===== src/rtl/dmem_sys_arbiter.sv =====
// rtl/dmem_sys_arbiter.sv - data-memory port arbiter with a print-string syscall engine
// Optional newline after each string: define DMEM_SYS_NEWLINE_EN.
module dmem_sys_arbiter #(
  parameter int MAX_WORDS = 256
) (
  input  logic        clk,
  input  logic        reset,
  input  logic        cpu_req,
  input  logic        cpu_we,
  input  logic        cpu_we8,
  input  logic [31:0] cpu_addr,
  input  logic [31:0] cpu_wdata,
  output logic [31:0] cpu_rdata,
  output logic        cpu_stall,
  input  logic        sys,
  input  logic [31:0] regv,
  input  logic [31:0] rega,
  output logic [31:0] mem_addr,
  output logic        mem_we,
  output logic        mem_we8,
  output logic [31:0] mem_wdata,
  input  logic [31:0] mem_rdata,
  output logic        char_valid,
  output logic [7:0]  char_data,
  input  logic        char_ready,
  output logic        sys_busy,
  output logic        sys_done
);

  localparam int CW = $clog2(MAX_WORDS + 1);

  typedef enum logic [2:0] {IDLE, FETCH, EMIT, NL, DONE} state_t;

  state_t        state, state_nx;
  logic [31:0]   ptr, ptr_nx;
  logic [31:0]   word, word_nx;
  logic [CW-1:0] cnt, cnt_nx;
  logic [1:0]    idx, idx_nx;
  logic          sys_q;
  logic          sys_edge;
  logic [7:0]    cur_byte;
  logic          advance;

  // Only a fresh rising edge starts work; a held level is ignored.
  assign sys_edge = sys & ~sys_q;
  assign cur_byte = word[{idx, 3'b000} +: 8];

  always_ff @(posedge clk or posedge reset) begin
    if (reset) begin
      state <= IDLE;
      ptr   <= '0;
      word  <= '0;
      cnt   <= '0;
      idx   <= '0;
      sys_q <= 1'b0;
    end else begin
      state <= state_nx;
      ptr   <= ptr_nx;
      word  <= word_nx;
      cnt   <= cnt_nx;
      idx   <= idx_nx;
      sys_q <= sys;
    end
  end

  always_comb begin
    state_nx   = state;
    ptr_nx     = ptr;
    word_nx    = word;
    cnt_nx     = cnt;
    idx_nx     = idx;
    advance    = 1'b0;
    mem_addr   = ptr;
    mem_we     = 1'b0;
    mem_we8    = 1'b0;
    mem_wdata  = '0;
    cpu_rdata  = mem_rdata;
    cpu_stall  = cpu_req;
    char_valid = 1'b0;
    char_data  = '0;
    sys_busy   = (state != IDLE);
    sys_done   = 1'b0;

    case (state)
      IDLE: begin
        mem_addr  = cpu_addr;
        mem_we    = cpu_we;
        mem_we8   = cpu_we8;
        mem_wdata = cpu_wdata;
        cpu_stall = 1'b0;
        if (sys_edge) begin
          if (regv == 32'd4) begin
            ptr_nx   = rega;
            cnt_nx   = '0;
            state_nx = FETCH;
          end else begin
            state_nx = DONE;
          end
        end
      end

      FETCH: begin
        if (mem_rdata == 32'd0) begin
          state_nx = NL;
        end else begin
          word_nx  = mem_rdata;
          idx_nx   = 2'd0;
          cnt_nx   = cnt + 1'b1;
          state_nx = EMIT;
        end
      end

      EMIT: begin
        char_data  = cur_byte;
        char_valid = (cur_byte != 8'd0);
        // Zero bytes are dropped without a handshake.
        advance    = (cur_byte == 8'd0) || char_ready;
        if (advance) begin
          if (idx == 2'd3) begin
            idx_nx   = 2'd0;
            ptr_nx   = ptr + 32'd1;
            state_nx = (cnt == CW'(MAX_WORDS)) ? NL : FETCH;
          end else begin
            idx_nx = idx + 2'd1;
          end
        end
      end

      NL: begin
`ifdef DMEM_SYS_NEWLINE_EN
        char_data  = 8'h0A;
        char_valid = 1'b1;
        if (char_ready) state_nx = DONE;
`else
        state_nx = DONE;
`endif
      end

      DONE: begin
        sys_done = 1'b1;
        state_nx = IDLE;
      end

      default: state_nx = IDLE;
    endcase
  end

endmodule


===== config.mk =====
export PLATFORM = ihp-sg13g2
export DESIGN_NAME = dmem_sys_arbiter
export DESIGN_NICKNAME = d
export VERILOG_FILES = /design/src/rtl/dmem_sys_arbiter.sv
export SDC_FILE = /design/constraint.sdc
export NUM_CORES = 1
export LEC_CHECK = 0
export BUFFER_PORTS_ARGS = -buffer_cell sg13g2_buf_2
export CAP_MARGIN = 10
export CORE_MARGIN = 20
export CORE_UTILIZATION = 40
export DETAILED_ROUTE_END_ITERATION = 7
export PLACE_DENSITY = 0.76
export SKIP_CTS_REPAIR_TIMING = 1
export SYNTH_ARGS = -nofsm -noshare
export SYNTH_HDL_FRONTEND = slang
export SYNTH_SLANG_ARGS = --single-unit

===== constraint.sdc =====
create_clock -name clk -period 3.75 [get_ports clk]
set_input_delay 0.5625 -clock clk [delete_from_list [all_inputs] [get_ports clk]]
set_output_delay 0.5625 -clock clk [all_outputs]
set_load 0.01 [all_outputs]

==> results of run 1 <==
[routing by layer]
metal / routed length, um / global-route usage [%] / up-vias / share of wire [%]
Metal1: - / - / 2730 / -
Metal2: 14020 / 22.97 / 2389 / 53
Metal3: 11950 / 15.05 / 86 / 45
Metal4: 431 / 0.06014 / 2 / 1.6
Metal5: 24 / 0 / - / 0.091
[cells in the final DEF, fill, tap and decap left out, types with 7 or more instances in the layout]
master    synthesis  final
nand4_1          12     12
nand2_1          48     48
nor4_1           25     25
dfrbpq_1         79     79
a22oi_1          17     17
a21oi_1          43     43
nand3_1          18     18
nor3_1           11     11
buf_16            0     16
buf_1            65     61
inv_1            23     24
and2_1           57     57
mux2_1           51     51
o21ai_1          67     67
buf_2             5    276
mux4_1            8      8
or2_1             7      7
nor2_1           25     25
[final cells by class]
cell class / instances / area [um2]
Sequential cell: 79 / 3870
Inverter: 23 / 125.2
Fill cell: 1272 / 10160
Multi-Input combinational cell: 429 / 4717
Timing Repair Buffer: 337 / 2947
Clock inverter: 1 / 5.443
Clock buffer: 17 / 749.3
[report_power, final]
group          total (W)  internal (W)  switching [W]
clock network   0.000918      0.000638       0.000279
registers        0.00167       0.00151       0.000155
logic            0.00144      0.000685       0.000752
total            0.00402       0.00283        0.00119
[cells by family after synthesis]
family                 after synthesis
AND/OR/NAND/NOR                    228
AO/OA/AOI/OAI                      135
buffers and inverters              101
flip-flops                          79
XOR/XNOR                             6
multiplexers                        60
[sequential cells by signal (all words and copies together), names as in the netlist]
register	count
sys_q	1
word	32
ptr	32
cnt	9
idx	2
state	3
[worst min path at each step]
stage / slack [ns] / start / endpoint
2_1_floorplan: 0.27 / ptr[22] / ptr[22]
3_3_place_gp: 0.29 / ptr[24] / ptr[24]
3_5_place_dp: 0.29 / ptr[18] / ptr[18]
4_1_cts: 0.30 / ptr[11] / ptr[11]
5_1_grt: 0.32 / ptr[11] / ptr[11]
6_report: 0.30 / ptr[11] / ptr[11]
[worst reg2reg max path, stage delays in order, from the launching register on]
cell      delay [ns]
dfrbpq_1        0.19
buf_1           0.20
buf_1           0.28
mux4_1          0.30
nor4_1          0.19
a21oi_2         0.15
a21oi_2         0.12
nor2b_1         0.21
buf_1           0.19
buf_1           0.17
buf_1           0.17
a21oi_1         0.09
a21o_1          0.11
[stage by stage]
| stage | cells | instance area (um2) |
|---|---|---|
| global placement | 868 | 11660 |
| global route | 886 | 12410 |
| CTS | 886 | 12410 |
| floorplan | 609 | 9400 |
| finish | 886 | 12410 |
| detailed placement | 868 | 11660 |
==> out/qor.yml, run 1 <==
status:
  run_status: "finished with violations"
  failed_checks: "fanout limit"
worst_hold_path:
  whs_path_depth: 2
  hp-class: "reg2reg"
setup_path:
  cp.arrival_ns: 2.66
  critPathTopFamily: "buffers and inverters"
  end_kind: "flip-flop"
  critical_path.reg2reg.startpoint: "idx[0]"
  timing.reg2reg.worst_path_depth: 12
  crit_slowest_cell: "mux4_1"
  cp_num_cells: 12
  reg2reg_slack_ns: 1.26
  cp-startpoint: "idx[0]"
  path_max_fanout: 7
  timing.rr.end: "ptr[28]"
  start_kind: "flip-flop"
  critPathBufInv: 5
  worstSetupPathType: "reg2reg"
  crit_top_cell: "buf_1"
  worstSetupEndpoint: "ptr[28]"
  worstPathRequired_ns: 3.92
  worstPathCellList: "buf_1 > buf_1 > mux4_1 > nor4_1 > a21oi_2 > a21oi_2 > nor2b_1 > buf_1 > buf_1 > buf_1 > a21oi_1 > a21o_1"
  timing.critical_path.slowest_cell_delay_ns: 0.30
logic_synthesis:
  yosysSeqAreaShare_pct: 41.17
  synth-compound-area-share_pct: 13.70
  netlist.area_leader.share_pct: 41.17
  post_synth_design_cell_area_mm2: 0.009400
  post-synth-top-count-cell: "dfrbpq_1"
  synth_nets: 776
  count_of_cell_types_in_the_netlist: 31
  synthTopCellsByArea: "dfrbpq_1 (41%), mux2_1 (9.8%), o21ai_1 (6.5%), and2_1 (5.5%), buf_1 (5.0%)"
  synth_top_cells_by_count: "dfrbpq_1 (79), o21ai_1 (67), buf_1 (65)"
  synthesized_area_fraction_occupied_by_and_or_nand_nor_cells_pct: 22.26
  postSynthRegisterBits: 79
  library_cell_occupying_the_most_area_in_the_post_synthesis_netlist: "dfrbpq_1"
  synth_comb_area_leader: "simple AND/OR/NAND/NOR gates"
  average_cell_area_after_synthesis_um2: 15.44
  ys.flop_type: "dfrbpq_1"
  muxShareOfSynthArea_pct: 13.30
  synth.yosys.warnings: 1
  synthXorXnorAreaFrac_pct: 0.9265
  syn_inst: 609
route:
  totalWireLength_mm: 26.43
  routed_wire_length_per_instance_um: 29.83
  drtPass1Iterations: 4
  route.detailed.vias_per_inst: 5.877
  antenna_left: 0
  drc: 0
  initial_drc_count: 264
  vias: 5207
global_routing:
  grt_pass1_wl_mm: 38.56
  grt_remaining_overflow: 0
  first_global_vias: 5462
  all_layer_global_routing_usage_pct: 9.305
  grt_max_degree: 17
  grt_antenna_before_repair: 0
die:
  full_die_area_mm2: 0.03736
  row_count: 39
  floorplan.initialDensity_pct: 41.64
  core_mm2: 0.02257
  num_tap_cells: 0
  die_y_um: 193.3
  pin_count: 277
  die_w_um: 193.3
power_and_ir_drop:
  peak_ir_drop_on_the_vdd_network_mv: 4.726
  cellLeakagePower_nw: 719.1
  finalPower_w: 0.004021
  powerDensity_mw_per_mm2: 323.9
clocking:
  cts_inserted_buffers: 17
  path_clk_slew_ns: 0.03
  clkLatencyLatePin_ns: 0.30
  tritoncts: "built"
  cts_buffer_depth: 2
  htree_levels: 4
  clock-root-buffer: "buf_8"
  numClockSinks: 79
sta:
  finalSetupViolations: 0
  hold_slack_ns: 0.3007
  finalCriticalPeriod_ns: 2.495
  slew_violations: 0
  fin_worst_skew_ns: 0.01638
  final.setup.tns_ns: 0
  worst-slew-pin-transition_ns: 0.4560
  setup_repair_after_global_routing_missed_its_margin: "false"
  setup_slack_ns: 1.255
  share_of_the_clock_period_used_by_the_worst_path_pct: 66.52
  fmax_ghz: 0.4009
  slew-limit-headroom_pct: 81.81
  number_of_max_fanout_violations_in_the_final_report: 1
  timing.final.hold_violations: 0
placement:
  placed_wire_length_estimate_mm: 22.48
  weighted_congestion_at_the_end_of_routability_driven_global_placement: 0.6248
  port_buffers: 276
  detailedPlace.worstSlack_ns: 1.215
finish:
  num_antenna_cells: 0
  final_layout_size_suffix_gt1_share_pct: 33.97
  area.growth.synth_to_final_pct: 32.06
  layout.core_utilization_pct: 55.00
  finish.net_count: 1054
flow_run:
  cap_violations: 0
Power figures use the tool's default switching activity.
==> inputs of run 2 (changes only) <==
- clock period: 3.75 -> 2.5 ns (I/O delays scaled with it)
==> out/qor.yml, run 2 (same netlist as run 1, synthesis figures left out) <==
placement:
  weighted_congestion_at_the_end_of_routability_driven_global_placement: 0.6199  # was 0.6248
  dpl.cell_count: 872  # was 868
  port_buffers: 276  # unchanged
  placed_wire_length_estimate_mm: 22.50  # was 22.48 mm
setup_path:
  timing.rr.end: "ptr[13]"  # was ptr[28]
  worstSetupPathType: "reg2reg"  # unchanged
  timing.reg2reg.worst_path_depth: 8  # was 12
  cp-startpoint: "idx[0]"  # unchanged
  start_kind: "flip-flop"  # unchanged
  critPathBufInv: 2  # was 5
  end_kind: "flip-flop"  # unchanged
  crit_slowest_cell: "dfrbpq_1"  # was mux4_1
  critPathTopFamily: "simple AND/OR/NAND/NOR gates"  # was buffers and inverters
  reg2reg_slack_ns: 0.32  # was 1.26 ns
  timing.critical_path.slowest_cell_delay_ns: 0.39  # was 0.30 ns
  worstSetupEndpoint: "ptr[13]"  # was ptr[28]
  critical_path.reg2reg.startpoint: "idx[0]"  # unchanged
  worstPathCellList: "mux4_1 > nor4_1 > a21oi_2 > a21oi_2 > nor2b_1 > buf_1 > buf_1 > a21oi_1"  # was buf_1 > buf_1 > mux4_1 > nor4_1 > a21oi_2 > a21oi_2 > nor2b_1 > buf_1 > buf_1 > buf_1 > a21oi_1 > a21o_1
  path_max_fanout: 8  # was 7
  cp.arrival_ns: 2.34  # was 2.66 ns
  cp_num_cells: 8  # was 12
  worstPathRequired_ns: 2.66  # was 3.92 ns
global_routing:
  all_layer_global_routing_usage_pct: 9.392  # was 9.305%
  grt_remaining_overflow: 0  # unchanged
  grt_max_degree: 17  # unchanged
  grt_antenna_before_repair: 0  # unchanged
  first_global_vias: 5381  # was 5462
  grt_pass1_wl_mm: 39.18  # was 38.56 mm
finish:
  final_common_cell: "buf_2"  # unchanged
  final_layout_size_suffix_gt1_share_pct: 34.04  # was 33.97%
  finish.net_count: 1058  # was 1054
  finish.cell_count_without_fillers: 890  # was 886
  num_antenna_cells: 0  # unchanged
  sequential_cell_area_mm2: 0.003870  # unchanged
  mostFrequentLayoutCells: "buf_2 (278), dfrbpq_1 (79), o21ai_1 (67)"  # was buf_2 (276), dfrbpq_1 (79), o21ai_1 (67)
  top_registers: "ptr x32, word x32, cnt x9"  # unchanged
  n_fill_cell: 1254  # was 1272
  area.growth.synth_to_final_pct: 32.41  # was 32.06%
  layout.core_utilization_pct: 55.14  # was 55.00%
  multiInputGateArea_mm2: 0.004717  # unchanged
die:
  core_mm2: 0.02257  # unchanged
  pin_count: 277  # unchanged
  num_tap_cells: 0  # unchanged
  row_count: 39  # unchanged
  die_w_um: 193.3  # unchanged
  full_die_area_mm2: 0.03736  # unchanged
  floorplan.initialDensity_pct: 41.64  # unchanged
  die_y_um: 193.3  # unchanged
power_and_ir_drop:
  power_report.internal_total_w: 0.004254  # was 0.002834 W
  comb_power_share_pct: 35.6  # was 35.7%
  powerDensity_mw_per_mm2: 486.6  # was 323.9 mW/mm2
  seqPwrFrac_pct: 41.8  # was 41.4%
  cellLeakagePower_nw: 719.3  # was 719.1 nW
  power.share.switching_pct: 29.75  # was 29.50%
  power.net_switching_w: 0.001802  # was 0.001186 W
  clkPwrFrac_pct: 22.5  # was 22.8%
  peak_ir_drop_on_the_vdd_network_mv: 11.42  # was 4.726 mV
clocking:
  clkLatencyLatePin_ns: 0.29  # was 0.30 ns
  cts_buffer_depth: 2  # unchanged
  path_clk_slew_ns: 0.03  # about the same
  tritoncts: "built"  # unchanged
  numClockSinks: 79  # unchanged
  cts_inserted_buffers: 17  # unchanged
  clock-root-buffer: "buf_8"  # unchanged
  htree_levels: 4  # unchanged
route:
  routed_wire_length_per_instance_um: 30.26  # was 29.83 um
  totalWireLength_mm: 26.93  # was 26.43 mm
  routed-wl-metal3_mm: 11.75  # was 11.95 mm
  initial_drc_count: 287  # was 264
  antenna_left: 0  # unchanged
  route.detailed.vias_per_inst: 5.869  # was 5.877
  wl_metal4_um: 833  # was 431 um
  drc: 0  # unchanged
  drtPass1Iterations: 4  # unchanged
  vias: 5223  # was 5207
  wl_metal2_mm: 14.34  # was 14.02 mm
sta:
  fmax_ghz: 0.4579  # was 0.4009 GHz
  setup_repair_after_global_routing_missed_its_margin: "false"  # unchanged
  slew-limit-headroom_pct: 83.14  # was 81.81%
  finalCriticalPeriod_ns: 2.184  # was 2.495 ns
  slew_violations: 0  # unchanged
  finalSetupViolations: 0  # unchanged
  hold_slack_ns: 0.1857  # was 0.3007 ns
  share_of_the_clock_period_used_by_the_worst_path_pct: 87.35  # was 66.52%
  fin_worst_skew_ns: 0.006595  # was 0.01638 ns
  timing.final.hold_violations: 0  # unchanged
  number_of_max_fanout_violations_in_the_final_report: 1  # unchanged
  final.setup.tns_ns: 0  # unchanged
  worst-slew-pin-transition_ns: 0.4228  # was 0.4560 ns
worst_hold_path:
  hold_path.startpoint: "sys"  # was ptr[11]
  whs_path_depth: 1  # was 2
  hp-class: "in2reg"  # was reg2reg
flow_run:
  cap_violations: 0  # unchanged
status:
  run_status: "finished with violations"  # unchanged
  failed_checks: "fanout limit"  # unchanged
==> run 2: how the worst min path moves through the flow <==
stage                   end  slack, ns
global route          sys_q       0.16
CTS                   sys_q       0.18
global placement    ptr[22]       0.29
finish                sys_q       0.19
floorplan           ptr[22]       0.27
detailed placement  ptr[22]       0.29
==> run 2: per-layer routing <==
| metal | part of all wire, % | vias up | GRT usage (%) |
|---|---|---|---|
| Metal5 | 0 | - | 0 |
| Metal3 | 44 | 143 | 14.54 |
| Metal4 | 3.1 | 0 | 0.07217 |
| Metal1 | - | 2752 | - |
| Metal2 | 53 | 2328 | 24.01 |
==> run 2: layout make-up <==
class | count | area share [%]
multi-input combinational | 429 | 37.90
sequential | 79 | 31.09
timing repair buffer | 341 | 23.94
clock buffer | 17 | 6.020
inverter | 23 | 1.006
clock inverter | 1 | 0.04373
==> run 2: per-stage QoR <==
| step | total power [W] | setup WS (ns) | area, um2 |
|---|---|---|---|
| 2_1_floorplan | 0.003891 | 0.5459 | 9400 |
| 3_3_place_gp | 0.004639 | 0.5165 | 11690 |
| 3_5_place_dp | 0.004677 | 0.4277 | 11690 |
| 4_1_cts | 0.006082 | 0.2957 | 12450 |
| 5_1_grt | 0.006359 | 0.1463 | 12450 |
| 6_report | 0.006057 | 0.3162 | 12450 |
==> run 2: worst register-to-register path, stage delays in order (launching register included) <==
cell and delay [ns]:
dfrbpq_1 0.39, mux4_1 0.37, nor4_1 0.27, a21oi_2 0.16
a21oi_2 0.14, nor2b_1 0.28, buf_1 0.22, buf_1 0.15
a21oi_1 0.10
==> run 2: power by group through the flow <==
| stage | combinational, W | clock [W] | sequential [W] |
|---|---|---|---|
| 3_3_place_gp | 0.00210 | 0 | 0.00254 |
| 6_report | 0.00216 | 0.00137 | 0.00253 |
| 2_1_floorplan | 0.00148 | 0 | 0.00241 |
| 5_1_grt | 0.00235 | 0.00143 | 0.00258 |
| 3_5_place_dp | 0.00213 | 0 | 0.00255 |
| 4_1_cts | 0.00216 | 0.00138 | 0.00254 |
==> inputs of run 3 (changes only) <==
- ABC_AREA: unset -> 1
- PLACE_DENSITY: 0.76 -> 0.77
==> out/qor.yml, run 3 <==
placement:
  port_buffers: 276  # unchanged
  weighted_congestion_at_the_end_of_routability_driven_global_placement: 0.6268  # was 0.6199
  placed_wire_length_estimate_mm: 20.89  # was 22.50 mm
route:
  drc: 0  # unchanged
  routed_wire_length_per_instance_um: 26.07  # was 30.26 um
  drtPass1Iterations: 4  # unchanged
  totalWireLength_mm: 24.84  # was 26.93 mm
  initial_drc_count: 163  # was 287
  vias: 5167  # was 5223
  antenna_left: 0  # unchanged
  route.detailed.vias_per_inst: 5.422  # was 5.869
clocking:
  clock-root-buffer: "buf_8"  # unchanged
  cts_buffer_depth: 2  # unchanged
  path_clk_slew_ns: 0.03  # about the same
  htree_levels: 4  # unchanged
  numClockSinks: 79  # unchanged
  clkLatencyLatePin_ns: 0.29  # about the same
  tritoncts: "built"  # unchanged
  cts_inserted_buffers: 17  # unchanged
finish:
  n_fill_cell: 1216  # was 1254
  layout.core_utilization_pct: 57.21  # was 55.14%
  sequential_cell_area_mm2: 0.003874  # was 0.003870 mm2
  area.growth.synth_to_final_pct: 36.62  # was 32.41%
  mostFrequentLayoutCells: "buf_2 (279), nor2_1 (79), dfrbpq_1 (77)"  # was buf_2 (278), dfrbpq_1 (79), o21ai_1 (67)
  multiInputGateArea_mm2: 0.004191  # was 0.004717 mm2
  num_antenna_cells: 0  # unchanged
  top_registers: "ptr x32, word x32, cnt x9"  # unchanged
  finish.net_count: 1121  # was 1058
  final_common_cell: "buf_2"  # unchanged
  final_layout_size_suffix_gt1_share_pct: 32.95  # was 34.04%
sta:
  fmax_ghz: 0.3900  # was 0.4579 GHz
  worst-slew-pin-transition_ns: 0.3217  # was 0.4228 ns
  number_of_max_fanout_violations_in_the_final_report: 1  # unchanged
  timing.final.hold_violations: 0  # unchanged
  fin_worst_skew_ns: 0.008306  # was 0.006595 ns
  setup_repair_after_global_routing_missed_its_margin: "true"  # was false
  setup_slack_ns: -0.06413  # was 0.3162 ns
  share_of_the_clock_period_used_by_the_worst_path_pct: 102.6  # was 87.35%
  slew_violations: 0  # unchanged
  finalCriticalPeriod_ns: 2.564  # was 2.184 ns
  finalSetupViolations: 5  # was 0
  slew-limit-headroom_pct: 87.17  # was 83.14%
  hold_slack_ns: 0.1878  # was 0.1857 ns
logic_synthesis:
  average_cell_area_after_synthesis_um2: 13.90  # was 15.44 um2
  synth_nets: 815  # was 776
  syn_inst: 648  # was 609
  netlist.area_leader.share_pct: 42.96  # was 41.17%
  synth.yosys.warnings: 1  # unchanged
  yosysSeqAreaShare_pct: 42.96  # was 41.17%
  post_synth_design_cell_area_mm2: 0.009008  # was 0.009400 mm2
  synthTopCellsByArea: "dfrbpq_1 (43%), a21oi_1 (7.3%), nor2_1 (6.4%), mux2_1 (5.8%), buf_1 (4.9%)"  # was dfrbpq_1 (41%), mux2_1 (9.8%), o21ai_1 (6.5%), and2_1 (5.5%), buf_1 (5.0%)
  synth_top_cells_by_count: "dfrbpq_1 (79), nor2_1 (79), a21oi_1 (72)"  # was dfrbpq_1 (79), o21ai_1 (67), buf_1 (65)
  postSynthRegisterBits: 79  # unchanged
  ys.flop_type: "dfrbpq_1"  # unchanged
  library_cell_occupying_the_most_area_in_the_post_synthesis_netlist: "dfrbpq_1"  # unchanged
  count_of_cell_types_in_the_netlist: 28  # was 31
power_and_ir_drop:
  power.net_switching_w: 0.001919  # was 0.001802 W
  clkPwrFrac_pct: 21.6  # was 22.5%
  seqPwrFrac_pct: 42.2  # was 41.8%
  power.share.switching_pct: 30.42  # was 29.75%
  comb_power_share_pct: 36.2  # was 35.6%
  power_report.internal_total_w: 0.004390  # was 0.004254 W
  powerDensity_mw_per_mm2: 512.7  # was 486.6 mW/mm2
  peak_ir_drop_on_the_vdd_network_mv: 8.247  # was 11.42 mV
  cellLeakagePower_nw: 654.0  # was 719.3 nW
die:
  core_mm2: 0.02151  # was 0.02257 mm2
  row_count: 38  # was 39
  num_tap_cells: 0  # unchanged
  full_die_area_mm2: 0.03613  # was 0.03736 mm2
  die_w_um: 190.1  # was 193.3 um
  die_y_um: 190.1  # was 193.3 um
  floorplan.initialDensity_pct: 41.88  # was 41.64%
  pin_count: 277  # unchanged
setup_path:
  start_kind: "flip-flop"  # unchanged
  critPathTopFamily: "simple AND/OR/NAND/NOR gates"  # unchanged
  timing.critical_path.slowest_cell_delay_ns: 0.23  # was 0.39 ns
  worstSetupPathType: "reg2reg"  # unchanged
  reg2reg_slack_ns: -0.06  # was 0.32 ns
  cp.arrival_ns: 2.73  # was 2.34 ns
  worstPathRequired_ns: 2.67  # was 2.66 ns
  cp_num_cells: 16  # was 8
  critPathBufInv: 2  # unchanged
  crit_top_cell: "nor3_2"
  crit_slowest_cell: "nand4_1"  # was dfrbpq_1
  timing.reg2reg.worst_path_depth: 16  # was 8
  end_kind: "flip-flop"  # unchanged
  path_max_fanout: 5  # was 8
  critical_path.reg2reg.startpoint: "ptr[1]"  # was idx[0]
  timing.rr.end: "ptr[25]"  # was ptr[13]
  worstPathCellList: "nand2_2 > nor3_2 > nand4_1 > nor3_2 > nand4_1 > nor3_2 > nand4_1 > nor3_2 > nand4_1 > nor3_2 > buf_1 > buf_1 > nand2_2 > xnor2_1 > nor2_1 > o21ai_1"  # was mux4_1 > nor4_1 > a21oi_2 > a21oi_2 > nor2b_1 > buf_1 > buf_1 > a21oi_1
global_routing:
  grt_pass1_wl_mm: 36.14  # was 39.18 mm
  grt_antenna_before_repair: 0  # unchanged
  first_global_vias: 5157  # was 5381
  all_layer_global_routing_usage_pct: 8.790  # was 9.392%
  grt_max_degree: 17  # unchanged
  grt_remaining_overflow: 0  # unchanged
status:
  failed_checks: "fanout limit, setup timing"  # was fanout limit
  run_status: "finished with violations"  # unchanged
worst_hold_path:
  hold_path.startpoint: "sys"  # unchanged
  worst_hold_end: "sys_q"  # unchanged
  whs_path_depth: 1  # unchanged
  hp-class: "in2reg"  # unchanged
flow_run:
  cap_violations: 0  # unchanged
run 3: area by class of cell:
cell class,count,area share (%)
Multi-Input combinational cell,430,34.06
Clock buffer,17,6.089
Inverter,72,3.214
Clock inverter,1,0.04423
Sequential cell,79,31.48
Timing Repair Buffer,354,25.12
run 3: worst max path at each step:
| stage | startpoint | to | slack [ns] |
|---|---|---|---|
| floorplan | ptr[0] | ptr[25] | 0.35 |
| global placement | ptr[0] | ptr[28] | 0.1 |
| detailed placement | ptr[0] | ptr[28] | -0.006 |
| CTS | ptr[1] | ptr[28] | -0.04 |
| global route | ptr[1] | ptr[25] | -0.24 |
| finish | ptr[1] | ptr[25] | -0.06 |
run 3: power by group through the flow:
stage          clock network, W  registers [W]  logic, W
6_report                0.00137        0.00266   0.00228
5_1_grt                 0.00143        0.00270   0.00255
4_1_cts                 0.00138        0.00266   0.00226
3_5_place_dp                  0        0.00267   0.00224
3_3_place_gp                  0        0.00267   0.00222
2_1_floorplan                 0        0.00261   0.00141
run 3: per-layer routing:
layer | vias to the layer above | wire length [um] | global-route usage, %
Metal5 | - | 6 | 0
Metal4 | 2 | 500 | 0
Metal3 | 102 | 12290 | 15.69
Metal2 | 2259 | 12040 | 19.88
Metal1 | 2804 | - | -
run 3: cells by family after synthesis:
group | count (synthesis) | synth area share, %
and+or+nand+nor | 244 | 22.96
AOI/OAI and AO/OA | 146 | 15.73
buffers and inverters | 139 | 10.68
DFF | 79 | 42.96
muxes | 30 | 6.063
xor gates and xnor gates | 10 | 1.611
run 3: metrics by stage:
| step | TNS (ns) | std cells | cell area (um2) | setup WS (ns) | power, W |
|---|---|---|---|---|---|
| after floorplan | 0 | 648 | 9009 | 0.3472 | 0.004025 |
| final | -0.2160 | 953 | 12310 | -0.06413 | 0.006310 |
| after global placement | 0 | 919 | 11400 | 0.09728 | 0.004887 |
| after global routing | -1.618 | 953 | 12310 | -0.2450 | 0.006676 |
| after CTS | -0.06196 | 937 | 12160 | -0.04255 | 0.006308 |
| after detailed placement | -0.005574 | 919 | 11400 | -0.005574 | 0.004913 |
